==> src/rtl/pipe_stage_buf.sv <==
// pipe_stage_buf: pipeline-stage register with valid/allowin handshake, optional skid entry,
// flush clearing and a saturating count of entries killed by flush.
module pipe_stage_buf #(
  parameter int DATA_W = 64,
  parameter int SKID = 0,
  parameter int CLR_ON_FLUSH = 1,
  parameter logic [DATA_W-1:0] RESET_VAL = '0,
  parameter int CNT_W = 8
) (
  input  logic              clk,
  input  logic              rst_n,
  input  logic              flush,
  input  logic              hold,
  input  logic              up_valid,
  output logic              up_allowin,
  input  logic [DATA_W-1:0] up_data,
  output logic              dn_valid,
  input  logic              dn_allowin,
  output logic [DATA_W-1:0] dn_data,
  output logic [1:0]        occupancy,
  output logic [CNT_W-1:0]  flush_drops
);
  logic main_v, skid_v, up_fire, dn_fire;
  logic [DATA_W-1:0] main_d, skid_d;
  logic [CNT_W:0] drop_sum;
  assign dn_valid = main_v & ~hold;
  assign dn_fire = dn_valid & dn_allowin;
  // With a skid entry, allowin depends only on registered state
  assign up_allowin = (SKID != 0) ? ~skid_v : (~main_v | (dn_allowin & ~hold));
  assign up_fire = up_valid & up_allowin;
  assign dn_data = main_d;
  assign occupancy = {1'b0, main_v} + {1'b0, skid_v};
  assign drop_sum = {1'b0, flush_drops} + {{CNT_W{1'b0}}, main_v} + {{CNT_W{1'b0}}, skid_v};
  always_ff @(posedge clk)
    if (!rst_n) begin
      main_v <= 1'b0;
      skid_v <= 1'b0;
      main_d <= RESET_VAL;
      skid_d <= RESET_VAL;
      flush_drops <= '0;
    end else if (flush) begin
      main_v <= 1'b0;
      skid_v <= 1'b0;
      flush_drops <= drop_sum[CNT_W] ? '1 : drop_sum[CNT_W-1:0];
      if (CLR_ON_FLUSH != 0) begin
        main_d <= RESET_VAL;
        skid_d <= RESET_VAL;
      end
    end else if (SKID == 0) begin
      if (up_fire) begin
        main_d <= up_data;
        main_v <= 1'b1;
      end else if (dn_fire)
        main_v <= 1'b0;
    end else begin
      if (dn_fire && skid_v) begin
        main_d <= skid_d;
        skid_v <= 1'b0;
      end else if (dn_fire || !main_v) begin
        main_v <= up_fire;
        if (up_fire) main_d <= up_data;
      end else if (up_fire) begin
        skid_d <= up_data;
        skid_v <= 1'b1;
      end
    end
endmodule

==> config.mk <==
export PLATFORM = ihp-sg13g2
export DESIGN_NAME = pipe_stage_buf
export DESIGN_NICKNAME = d
export VERILOG_FILES = /design/src/rtl/pipe_stage_buf.sv
export SDC_FILE = /design/constraint.sdc
export NUM_CORES = 1
export LEC_CHECK = 0
export ABC_AREA = 1
export BUFFER_PORTS_ARGS = -buffer_cell sg13g2_buf_4
export CAP_MARGIN = 5
export CELL_PAD_IN_SITES_DETAIL_PLACEMENT = 0
export CELL_PAD_IN_SITES_GLOBAL_PLACEMENT = 1
export CORE_MARGIN = 20
export CORE_UTILIZATION = 37
export DETAILED_ROUTE_END_ITERATION = 10
export PLACE_DENSITY = 0.89
export RECOVER_POWER = 100
export SLEW_MARGIN = 30
export SYNTH_ARGS = -nofsm -noshare
export SYNTH_HDL_FRONTEND = slang
export SYNTH_SLANG_ARGS = --single-unit
export TNS_END_PERCENT = 100
==> constraint.sdc <==
create_clock -name clk -period 1.2 [get_ports clk]
set_clock_uncertainty 0.2 [all_clocks]
set_input_delay 0.3 -clock clk [delete_from_list [all_inputs] [get_ports clk]]
set_output_delay 0.3 -clock clk [all_outputs]
set_load 0.1 [all_outputs]
==> ihp-sg13g2_excerpts/config.mk <==
# From ihp-sg13g2/config.mk (excerpt)
# A value set with ?= is a default, which the design's own settings replace.
export DONT_USE_CELLS += \
sg13g2_lgcp_1 \
sg13g2_sighold \
sg13g2_slgcp_1 \
sg13g2_dfrbp_2
export IO_PLACER_V ?= Metal2
export IO_PLACER_H ?= Metal3
export CORE_MARGIN ?= 17.5
export PLACE_DENSITY ?= 0.65
export MIN_ROUTING_LAYER    ?= Metal2
export MAX_ROUTING_LAYER    ?= Metal5
==> ihp-sg13g2_excerpts/tech.lef <==
# From ihp-sg13g2/lef/sg13g2_tech.lef (excerpt)
LAYER Metal2
  TYPE ROUTING ;
  DIRECTION VERTICAL ;
  PITCH 0.48 ;
  WIDTH 0.20 ;
END Metal2
LAYER Metal3
  TYPE ROUTING ;
  DIRECTION HORIZONTAL ;
  PITCH 0.42 ;
  WIDTH 0.20 ;
END Metal3
LAYER Metal4
  TYPE ROUTING ;
  DIRECTION VERTICAL ;
  PITCH 0.48 ;
  WIDTH 0.20 ;
END Metal4
LAYER Metal5
  TYPE ROUTING ;
  DIRECTION HORIZONTAL ;
  PITCH 0.42 ;
  WIDTH 0.20 ;
END Metal5
# From ihp-sg13g2/lef/sg13g2_stdcell.lef (excerpt)
SITE CoreSite
  CLASS CORE ;
  SIZE 0.48 BY 3.78 ;
END CoreSite
==> ihp-sg13g2_excerpts/setRC.tcl <==
# From ihp-sg13g2/setRC.tcl (excerpt)
# Resistance in kohm and capacitance in pF, per um of wire. Final timing uses extracted values instead.
set_layer_rc -layer Metal2 -resistance 2.53519E-03 -capacitance 1.69121E-04
set_layer_rc -layer Metal3 -resistance 1.54329E-03 -capacitance 1.82832E-04
set_layer_rc -layer Metal4 -resistance 6.31424E-04 -capacitance 1.66454E-04
set_layer_rc -layer Metal5 -resistance 6.84051E-04 -capacitance 8.57431E-05
set_wire_rc -signal -resistance 2.07259E-03 -capacitance 1.73072E-04
set_wire_rc -clock -resistance 2.48603E-03 -capacitance 1.44812E-04
==> ihp-sg13g2_excerpts/cells.lib <==
/* An excerpt, not the whole library; the values are those that the flow read. Cells: for some kinds
   of gate, the type with the most instances after synthesis of run 1. Some cells of the worst setup
   path after layout of run 1 are included. Some of that path's arcs have their delay table, with
   only the index points near the path's slews and loads. Everything else is left out. */
/* ihp-sg13g2/lib/sg13g2_stdcell_typ_1p20V_25C.lib */
library (sg13g2_stdcell_typ_1p20V_25C) {
  delay_model : table_lookup;
  capacitive_load_unit (1,pf);
  leakage_power_unit : "1pW";
  time_unit : "1ns";
  voltage_unit : "1V";
  input_threshold_pct_fall : 50;
  input_threshold_pct_rise : 50;
  nom_temperature : 25;
  nom_voltage : 1.2;
  output_threshold_pct_fall : 50;
  output_threshold_pct_rise : 50;
  slew_lower_threshold_pct_fall : 20;
  slew_lower_threshold_pct_rise : 20;
  slew_upper_threshold_pct_fall : 80;
  slew_upper_threshold_pct_rise : 80;
  operating_conditions (sg13g2_stdcell_typ_1p20V_25C) {
    process : 1;
    temperature : 25;
    voltage : 1.2;
  }
  lu_table_template (TIMING_DELAY_7x7ds1) {
    variable_1 : input_net_transition;
    variable_2 : total_output_net_capacitance;
  }
  cell (sg13g2_a21oi_1) {
    area : 9.072;
    cell_leakage_power : 114.477;
    pin (Y) {
      direction : "output";
      function : "!((A1*A2)+B1)";
    }
    pin (A1) {
      direction : "input";
      capacitance : 0.00301392;
    }
    pin (A2) {
      direction : "input";
      capacitance : 0.00304949;
    }
    pin (B1) {
      direction : "input";
      capacitance : 0.00287829;
    }
  }
  cell (sg13g2_buf_1) {
    area : 7.2576;
    cell_leakage_power : 110.317;
    pin (X) {
      direction : "output";
      function : "A";
    }
    pin (A) {
      direction : "input";
      capacitance : 0.00226339;
    }
  }
  cell (sg13g2_buf_8) {
    area : 23.5872;
    pin (X) {
      direction : "output";
      function : "A";
      timing () {
        related_pin : "A";
        timing_sense : positive_unate;
        timing_type : combinational;
        cell_rise (TIMING_DELAY_7x7ds1) {
          index_1 ("0.0186, 0.0966, 0.174");
          index_2 ("0.001, 0.1872");
          values ( \
            "0.0558704, 0.128711", \
            "0.0936785, 0.167695", \
            "0.118276, 0.194256" \
          );
        }
      }
    }
    pin (A) {
      direction : "input";
      capacitance : 0.00856578;
    }
  }
  cell (sg13g2_dfrbpq_1) {
    area : 48.9888;
    cell_leakage_power : 510.516;
    pin (Q) {
      direction : "output";
      function : "IQ";
    }
    pin (CLK) {
      direction : "input";
      capacitance : 0.00276968;
    }
    pin (D) {
      direction : "input";
      capacitance : 0.00141962;
    }
    pin (RESET_B) {
      direction : "input";
      capacitance : 0.00508666;
    }
    ff (IQ,IQN) {
      clear : "RESET_B'";
      clocked_on : "CLK";
      next_state : "D";
    }
  }
  cell (sg13g2_dfrbpq_2) {
    area : 50.8032;
    pin (Q) {
      direction : "output";
      function : "IQ";
      timing () {
        related_pin : "CLK";
        timing_sense : non_unate;
        timing_type : rising_edge;
        cell_rise (TIMING_DELAY_7x7ds1) {
          index_1 ("0.0186, 0.0966, 0.174");
          index_2 ("0.001, 0.0468");
          values ( \
            "0.167479, 0.239245", \
            "0.205028, 0.276785", \
            "0.230715, 0.302456" \
          );
        }
      }
    }
    pin (CLK) {
      direction : "input";
      capacitance : 0.00277906;
    }
    pin (D) {
      direction : "input";
      capacitance : 0.00142328;
    }
    pin (RESET_B) {
      direction : "input";
      capacitance : 0.00513072;
    }
    ff (IQ,IQN) {
      clear : "RESET_B'";
      clocked_on : "CLK";
      next_state : "D";
    }
  }
  cell (sg13g2_inv_1) {
    area : 5.4432;
    cell_leakage_power : 63.0032;
    pin (Y) {
      direction : "output";
      function : "!(A)";
    }
    pin (A) {
      direction : "input";
      capacitance : 0.00286745;
    }
  }
  cell (sg13g2_nor2b_2) {
    area : 12.7008;
    pin (Y) {
      direction : "output";
      function : "!(A+!B_N)";
      timing () {
        related_pin : "B_N";
        timing_sense : positive_unate;
        timing_type : combinational;
        cell_rise (TIMING_DELAY_7x7ds1) {
          index_1 ("0.0186, 0.0966");
          index_2 ("0.001, 0.0468");
          values ( \
            "0.0785573, 0.213982", \
            "0.116584, 0.252127" \
          );
        }
      }
    }
    pin (A) {
      direction : "input";
      capacitance : 0.00567165;
    }
    pin (B_N) {
      direction : "input";
      capacitance : 0.00268047;
    }
  }
  cell (sg13g2_o21ai_1) {
    area : 9.072;
    cell_leakage_power : 126.64;
    pin (Y) {
      direction : "output";
      function : "!((A1+A2)*B1)";
    }
    pin (A1) {
      direction : "input";
      capacitance : 0.00337155;
    }
    pin (A2) {
      direction : "input";
      capacitance : 0.0033406;
    }
    pin (B1) {
      direction : "input";
      capacitance : 0.00320963;
    }
  }
}
Word-level counts from Yosys, hierarchy flattened
Index checks and enable logic that the tools add are counted.
Word-level totals
  register bits after elaboration: 73
  latch bits: 0
  RAM bits: 0
  ROM bits: 0
  input port bits: 70
  output and inout bits: 76
  logic and storage cells: 17
  memories kept: 0
Operators by class
  add/subtract/negate cells: 1
  $mul: 0
  div/mod/pow operators: 0
  $lt $le $gt $ge: 0
  equality and inequality tests: 0
  shifts and indexed selects: 0
  multiplexer cells: 3
  bitwise gates (word level): 8
  reductions and logical operators: 2
Operators by type and width (count)
  8-bit by 1-bit adder with 9-bit output: 1
  8-bit 2-to-1 mux: 1
  1-bit AND: 4
  1-bit inverter: 3
  1-bit 2-to-1 mux: 2
  2-bit nonzero test: 1
  2-bit OR reduction: 1
  1-bit bitwise OR: 1

Longest topological paths before layout
Gate-level depths: netlist of run 1.
  depth after elaboration: 5
  depth in mapped cells: 7
  depth with buffers taken out: 6

Least setup slack after synthesis of run 1
No wires, ideal clock.
  path kind: input port to flip-flop
  start: input dn_allowin
  end: register main_d[10], in the netlist dn_data[10]
  arrival: 1665 ps
  required time: 874 ps
  path slack: -791 ps
  cell stages on the path: 7
  buffers on the path: 2
  cells stage by stage: inv_1 > o21ai_1 > nand2_2 > buf_4 > buf_2 > o21ai_1 > a21oi_1
Between the ends
  longest elaborated chain between the ends: 3
Ends and longest elaborated chain
  from (decl): RTL line 18  | input logic dn_allowin,
  1-bit AND: RTL line 29  | assign up_allowin = (SKID != 0) ? ~skid_v : (~main_v | (dn_allowin & ~hold));
  1-bit bitwise OR: RTL line 29
  net up_allowin: RTL line 15  | output logic up_allowin,
  1-bit AND: RTL line 30  | assign up_fire = up_valid & up_allowin;
  to (signal assigned): RTL line 51  | main_d <= up_data;
  to (signal assigned): RTL line 57  | main_d <= skid_d;
  to (signal assigned): RTL line 61  | if (up_fire) main_d <= up_data;
  to (decl): RTL line 24  | logic [DATA_W-1:0] main_d, skid_d;
The timed path passes the listed nets, and every way through them passes these cells.
A chain may end at the register's enable or synchronous reset.

Final worst setup path of run 1
  start: register main_v
  end: output dn_valid
Between the ends
  longest elaborated chain between the ends: 1
Ends and longest elaborated chain
  from (decl): RTL line 23  | logic main_v, skid_v, up_fire, dn_fire;
  from (signal assigned): RTL line 60  | main_v <= up_fire;
  1-bit AND: RTL line 26  | assign dn_valid = main_v & ~hold;
  to (decl): RTL line 17  | output logic dn_valid,
Every way passes these cells.

Cells and area after synthesis of run 1, for the excerpt's cell types
Instances and area
  dfrbpq_1: count 73, area of all instances 3576.2 um2
  a21oi_1: count 72, area of all instances 653.2 um2
  inv_1: count 72, area of all instances 391.9 um2
  o21ai_1: count 66, area of all instances 598.8 um2
  buf_1: count 14, area of all instances 101.6 um2
  types not in the excerpt (15): count 38, area of all instances 361.1 um2
  total: count 335, area of all instances 5682.7 um2

Worst setup path after layout of run 1, arc by arc
Loads are pin plus wire capacitance. Wire resistance can move a delay away from a plain table lookup.
Launch
  path kind: flip-flop to output port
  launch clock arrival: 0.3268 ns
Arcs
  dfrbpq_2: arc CLK->Q, edges rise->rise, input wire delay 0.0000 ns, input transition 0.0328 ns, load capacitance 0.0219 pF, cell delay 0.2067 ns, output arrival 0.5335 ns
  buf_8: arc A->X, edges rise->rise, input wire delay 0.0006 ns, input transition 0.0564 ns, load capacitance 0.0090 pF, cell delay 0.0773 ns, output arrival 0.6114 ns
  nor2b_2: arc B_N->Y, edges rise->rise, input wire delay 0.0000 ns, input transition 0.0200 ns, load capacitance 0.0100 pF, cell delay 0.1058 ns, output arrival 0.7173 ns
  buf_8: arc A->X, edges rise->rise, input wire delay 0.0001 ns, input transition 0.0577 ns, load capacitance 0.1042 pF, cell delay 0.1146 ns, output arrival 0.8320 ns
At the end point
  arrival: 0.8334 ns
  required time: 0.7000 ns
  path slack: -0.1334 ns

==> results of run 1 <==
==> per-stage QoR <==
step           power (W)  TNS (ns)
2_1_floorplan    0.00397    -50.52
3_3_place_gp     0.00431     -7.65
3_5_place_dp     0.00432    -10.16
4_1_cts          0.00636    -0.433
5_1_grt          0.00665     -2.66
6_report         0.00645     -1.05
==> final cells by class <==
class                           instances  area (um2)
Clock buffer                           25         450
Clock inverter                          7        38.1
Fill cell                             568        3280
Inverter                               73         417
Multi-Input combinational cell        164        1580
Sequential cell                        73        3660
Tie cell                               74         537
Timing Repair Buffer                  288        4960
==> sequential cells by signal, indices dropped and copies added (netlist names) <==
name         count
flush_drops      8
dn_data         64
main_v           1
==> power breakdown <==
group          total, W  internal [W]  switching [W]
clock           0.00179       0.00110       0.000697
sequential      0.00348       0.00343      0.0000536
combinational   0.00118      0.000560       0.000615
==> critical path, stage by stage (launching register included) <==
cell and delay [ns]:
dfrbpq_2 0.21, buf_8 0.08, nor2b_2 0.11, buf_8 0.11
==> synth_stat cells (all sizes together) <==
master	n	area, um2
dfrbpq	73	3580
inv	73	399
a21oi	72	653
o21ai	66	599
buf	23	189
nand2	8	61.7
nor2	4	29.0
xnor2	4	58.1
nand4	3	32.7
nor3	3	34.5
nor2b	2	18.1
nand2b	1	9.07
nand3	1	9.07
tiehi	1	7.26
tielo	1	7.26
==> worst max-delay path by stage <==
stage / cells after the start / slack, ns / end / from
after floorplan: 7 / -0.78 / dn_data[10] / dn_allowin
after global placement: 8 / -0.14 / dn_data[57] / dn_allowin
after CTS: 3 / -0.14 / dn_valid / main_v
after detailed placement: 9 / -0.28 / dn_data[56] / dn_allowin
final: 3 / -0.13 / dn_valid / main_v
after global routing: 9 / -0.19 / flush_drops[5] / main_v
==> kinds of logic (layout without fill, tap and decap cells) <==
logic type | count (synthesis) | after routing | share of synthesized area, %
other | 2 | 74 | 0.255
XOR/XNOR | 4 | 4 | 1.02
AND/OR/NAND/NOR | 22 | 22 | 3.42
buffers and inverters | 96 | 393 | 10.3
AO/OA/AOI/OAI | 138 | 138 | 22.0
flip-flops | 73 | 73 | 62.9
==> metal layers <==
layer	track usage [%]	part of all wire [%]	vias to the layer above
Metal5	0	0	-
Metal4	0.0343	1.2	0
Metal3	10.8	35	34
Metal2	24.6	64	1487
Metal1	-	-	1797
==> what timing repair did <==
action	CTS	global route
resized for setup	82	93
setup buffers	10	10
pin swaps	4	13
setup endpoints to repair	73	83
hold buffers	63	1
hold endpoints to repair	63	1
==> results.yml, run 1 <==
status:
  outcome: "finished, violations left"
  failed_checks: "max-fanout violations, negative setup slack"
final_layout:
  final_common_cell: "buf_8"
  mostFrequentLayoutCells: "100 x buf_8, 77 x inv_1, 75 x buf_4"
  fin_util_pct: 78.0
  layout-drive-gt1-share_pct: 38.2
  final_area_um2: 11600
  finalNonFillerCells: 704
  antenna_cells: 0
  area_growth_pct: 105
  final_nets: 761
setup_path:
  r2r-start: "main_v"
  path_max_fanout: 3
  critical_path_class: "flop to output port"
  cp-start-kind: "flop"
  r2r_slack_ns: -0.11
  r2r-end: "flush_drops[5]"
  reg2reg_depth: 9
  end_kind: "output port"
  worstPathRequired_ns: 0.70
  cp.arrival_ns: 0.83
global_route:
  grt-ovfl-total: 0
  grt_use_total_pct: 8.44
  antenna_found_initial: 0
  grt_pass1_wl_um: 24900
  grt_pass1_vias: 3393
  grt_max_degree: 17
sta:
  post-route-period-util_pct: 111
  max_slew_margin_pct: 92.5
  fanout_violations: 1
  rsz0062_at_grt: "yes"
  worstMarginPinSlew_ns: 0.187
  setup_slack_ns: -0.133
  fin_crit_ns: 1.33
  max_freq_mhz: 750
  hold_violations: 0
  hold_ws_ns: 0.0976
  slew_viol_final: 0
  setup_violations: 17
route:
  avgViaCountPerCell: 4.71
  drt-metal2-wl_um: 11100
  ant_nets: 0
  drc: 0
  dr_wl_metal3_um: 6100
  first_iter_violations: 128
  vias: 3318
  wl_um: 17400
  routedWlPerCell_um: 24.7
  dr_wl_metal4_um: 203
  firstDrtPassIters: 4
placement:
  dp_hpwl_um: 11500
  post-place-ws_ns: -0.278
  dpl.cell_count: 590
  portBuffers: 144
  gp_congestion: 0.553
  dpl_cell_area_um2: 8750
yosys:
  syn_inst: 335
  synth-seq-cells: 73
  yosys_warnings: 1
  avgSynthCellArea_um2: 17.0
  ys_seq_area_share_pct: 62.9
  synth_cell_types: 20
  synthesis.area_um2: 5680
cts:
  cts_tree: "built"
  cts_sinks: 73
  cts-root-buf: "buf_4"
  cts_buffers: 17
  clkSlewWorstSetupHoldPaths_ns: 0.03
  h-tree-depth: 4
  clock_latency_ns: 0.33
  clk_path_buf_depth: 2
floorplanning:
  die-area_um2: 26900
  tap_cells: 0
  core_um2: 14900
  rows: 32
  die_h_um: 164
  start_util_pct: 38.1
  pin_count: 146
  die_w_um: 164
power_and_ir_drop:
  vdd_drop_max_mv: 8.02
  leakagePower_nw: 360
  powerDensity_nw_per_um2: 554
flow_run:
  maxCapViolations: 0
min_path:
  whs_path_depth: 6
  hold_start: "rst_n"
  hold-path-endpoint: "dn_data[48]"
  hp-class: "input pin to flop"
(Power assumes the default switching activity.)
==> inputs of run 2 (changes only) <==
--- a/config.mk
+++ b/config.mk
@@ -15,6 +15,7 @@
 export DETAILED_ROUTE_END_ITERATION = 10
 export PLACE_DENSITY = 0.89
 export RECOVER_POWER = 100
+export SKIP_LAST_GASP = 1
 export SLEW_MARGIN = 30
 export SYNTH_ARGS = -nofsm -noshare
 export SYNTH_HDL_FRONTEND = slang
==> run 2 against run 1 <==
Net effect:
- the run still ends with max-fanout violations, negative setup slack unresolved
- fmax barely moved
- total power shrank 0.16%
- worst hold slack improved by 0.0045 ns
- utilization decreased by 0.32 points
- final area fell by 0.41%
- clock-buffer cell count unchanged
- critical path type unchanged
==> results.yml, run 2 (synthesis results as in run 1) <==
status:
  outcome: "finished, violations left"
  failed_checks: "max-fanout violations, negative setup slack"
global_route:
  grt_busiest_layer: "Metal2"
  grt-ovfl-total: 0
  grt_pass1_vias: 3393
  antenna_found_initial: 0
  grt_max_degree: 17
  use_metal4_pct: 0.0343
  grtUsagemetal2_pct: 24.6
  grt_use_metal3_pct: 10.8
  grt_use_total_pct: 8.44
  grt_pass1_wl_um: 24900
placement:
  dp_hpwl_um: 11500
  dpl.cell_count: 590
  portBuffers: 144
  gp_congestion: 0.553
final_layout:
  finalNonFillerCells: 704
  area_growth_pct: 104
  fill_cells: 574
  antenna_cells: 0
  layout-drive-gt1-share_pct: 36.8
  mostFrequentLayoutCells: "99 x buf_8, 77 x inv_1, 76 x buf_4"
  largest_reg_flops: 64
  final_common_cell: "buf_8"
  final_nets: 761
cts:
  clk_path_buf_depth: 2
  cts_sinks: 73
  clock_latency_ns: 0.33
  h-tree-depth: 4
  cts_buffers: 17
  cts_tree: "built"
  clkSlewWorstSetupHoldPaths_ns: 0.03
  cts-root-buf: "buf_4"
sta:
  post-route-period-util_pct: 111
  worstMarginPinSlew_ns: 0.187
  max_slew_margin_pct: 92.5
  fin_crit_ns: 1.33
  setup_slack_ns: -0.132
  setup_violations: 20
  slew_viol_final: 0
  fanout_violations: 1
  rsz0062_at_grt: "yes"
  max_freq_mhz: 750
  hold_violations: 0
  hold_ws_ns: 0.102
floorplanning:
  rows: 32
  pin_count: 146
  start_util_pct: 38.1
  die_h_um: 164
  core_um2: 14900
  die_w_um: 164
  tap_cells: 0
  die-area_um2: 26900
power_and_ir_drop:
  leakagePower_nw: 361
  swShare_pct: 21.1
  powerDensity_nw_per_um2: 556
  p_int_w: 0.00508
  p_comb_share_pct: 18.1
  vdd_drop_max_mv: 8.02
  seqPwrFrac_pct: 54.1
  p_sw_w: 0.00136
  clkPwrFrac_pct: 27.8
setup_path:
  crit_path_frequent_cell: "buf_8"
  cp-start-kind: "flop"
  end_kind: "output port"
  reg2reg_depth: 8
  cp_cell_sequence: "buf_8 -> nor2b_2 -> buf_8"
  critPathBufInv: 2
  r2r-start: "main_v"
  critical_path_class: "flop to output port"
  r2r-end: "flush_drops[6]"
  r2r_slack_ns: -0.10
  path_max_fanout: 3
  worstPathRequired_ns: 0.70
  critPathMaxStageDelay_ns: 0.21
  cp.arrival_ns: 0.83
  crit_family: "flip-flops"
  slowest_stage: "dfrbpq_2"
route:
  first_iter_violations: 138
  drc: 0
  routedWlPerCell_um: 24.6
  wl_um: 17300
  firstDrtPassIters: 4
  vias: 3292
  drt-metal2-wl_um: 11200
  ant_nets: 0
  dr_wl_metal3_um: 6050
  dr_wl_metal4_um: 126
  avgViaCountPerCell: 4.68
min_path:
  whs_path_depth: 6
  hold-path-endpoint: "dn_data[48]"
  hp-class: "input pin to flop"
  hold_start: "rst_n"
flow_run:
  maxCapViolations: 0
run 2: changes by cell type in the layout (fill, tap and decap cells not counted):
cell | previous run | this run
a21oi_1 | 64 | 68
a21oi_2 | 8 | 4
buf_1 | 47 | 52
buf_2 | 18 | 13
buf_4 | 75 | 76
buf_8 | 100 | 99
nor3_1 | 0 | 1
nor3_2 | 3 | 2
run 2: worst min-delay path: stages:
cell and delay [ns]:
buf_4 0.06, inv_2 0.03, nor2_1 0.04, buf_2 0.09, o21ai_1 0.05, a21oi_1 0.03
run 2: power groups by stage:
stage	Clock, W	Sequential [W]	Combinational [W]
after CTS	0.00183	0.00346	0.00107
after global placement	0	0.00347	0.000832
final	0.00179	0.00348	0.00117
after floorplan	0	0.00379	0.000180
after detailed placement	0	0.00348	0.000844
after global routing	0.00193	0.00349	0.00122
run 2: repair_timing:
action / 4_1_cts / 5_1_grt
gates resized for setup: 81 / 83
endpoints found under the setup margin: 73 / 83
hold endpoints to repair: 63 / 1
pin swaps: 4 / 13
setup buffers: 10 / 10
hold buffers: 63 / 1
gates cloned: 0 / 0
run 2: how the worst max path moves through the flow:
stage	cells past startpoint	end	slack [ns]	from
after global routing	8	flush_drops[6]	-0.18	main_v
final	3	dn_valid	-0.13	main_v
after CTS	3	dn_valid	-0.14	main_v
after detailed placement	9	dn_data[56]	-0.28	dn_allowin
after floorplan	7	dn_data[10]	-0.78	dn_allowin
after global placement	8	dn_data[57]	-0.14	dn_allowin
run 2: metrics by stage:
stage	instance area (um2)	worst slack [ns]	util, %	setup TNS (ns)	total power (W)
2_1_floorplan	6240	-0.780	-	-50.52	0.00397
3_3_place_gp	8740	-0.144	58.6	-7.65	0.00431
3_5_place_dp	8750	-0.278	58.6	-10.16	0.00432
4_1_cts	11000	-0.137	74.0	-0.453	0.00636
5_1_grt	11600	-0.179	77.7	-2.83	0.00664
6_report	11600	-0.132	77.7	-1.12	0.00644
run 2: final cells by class:
type / instances / area, um2 / area share, %
repair buffers: 288 / 4940 / 42.6
flip-flops and latches: 73 / 3660 / 31.6
multi-input cells: 164 / 1550 / 13.4
tie cells: 74 / 537 / 4.63
clock buffers: 25 / 450 / 3.88
inverters: 73 / 417 / 3.60
clock inverters: 7 / 38.1 / 0.329
run 2: routing by layer:
| metal | vias up | share of wire (%) |
|---|---|---|
| Metal1 | 1797 | - |
| Metal3 | 28 | 35 |
| Metal2 | 1467 | 64 |
| Metal4 | 0 | 0.73 |
| Metal5 | - | 0 |
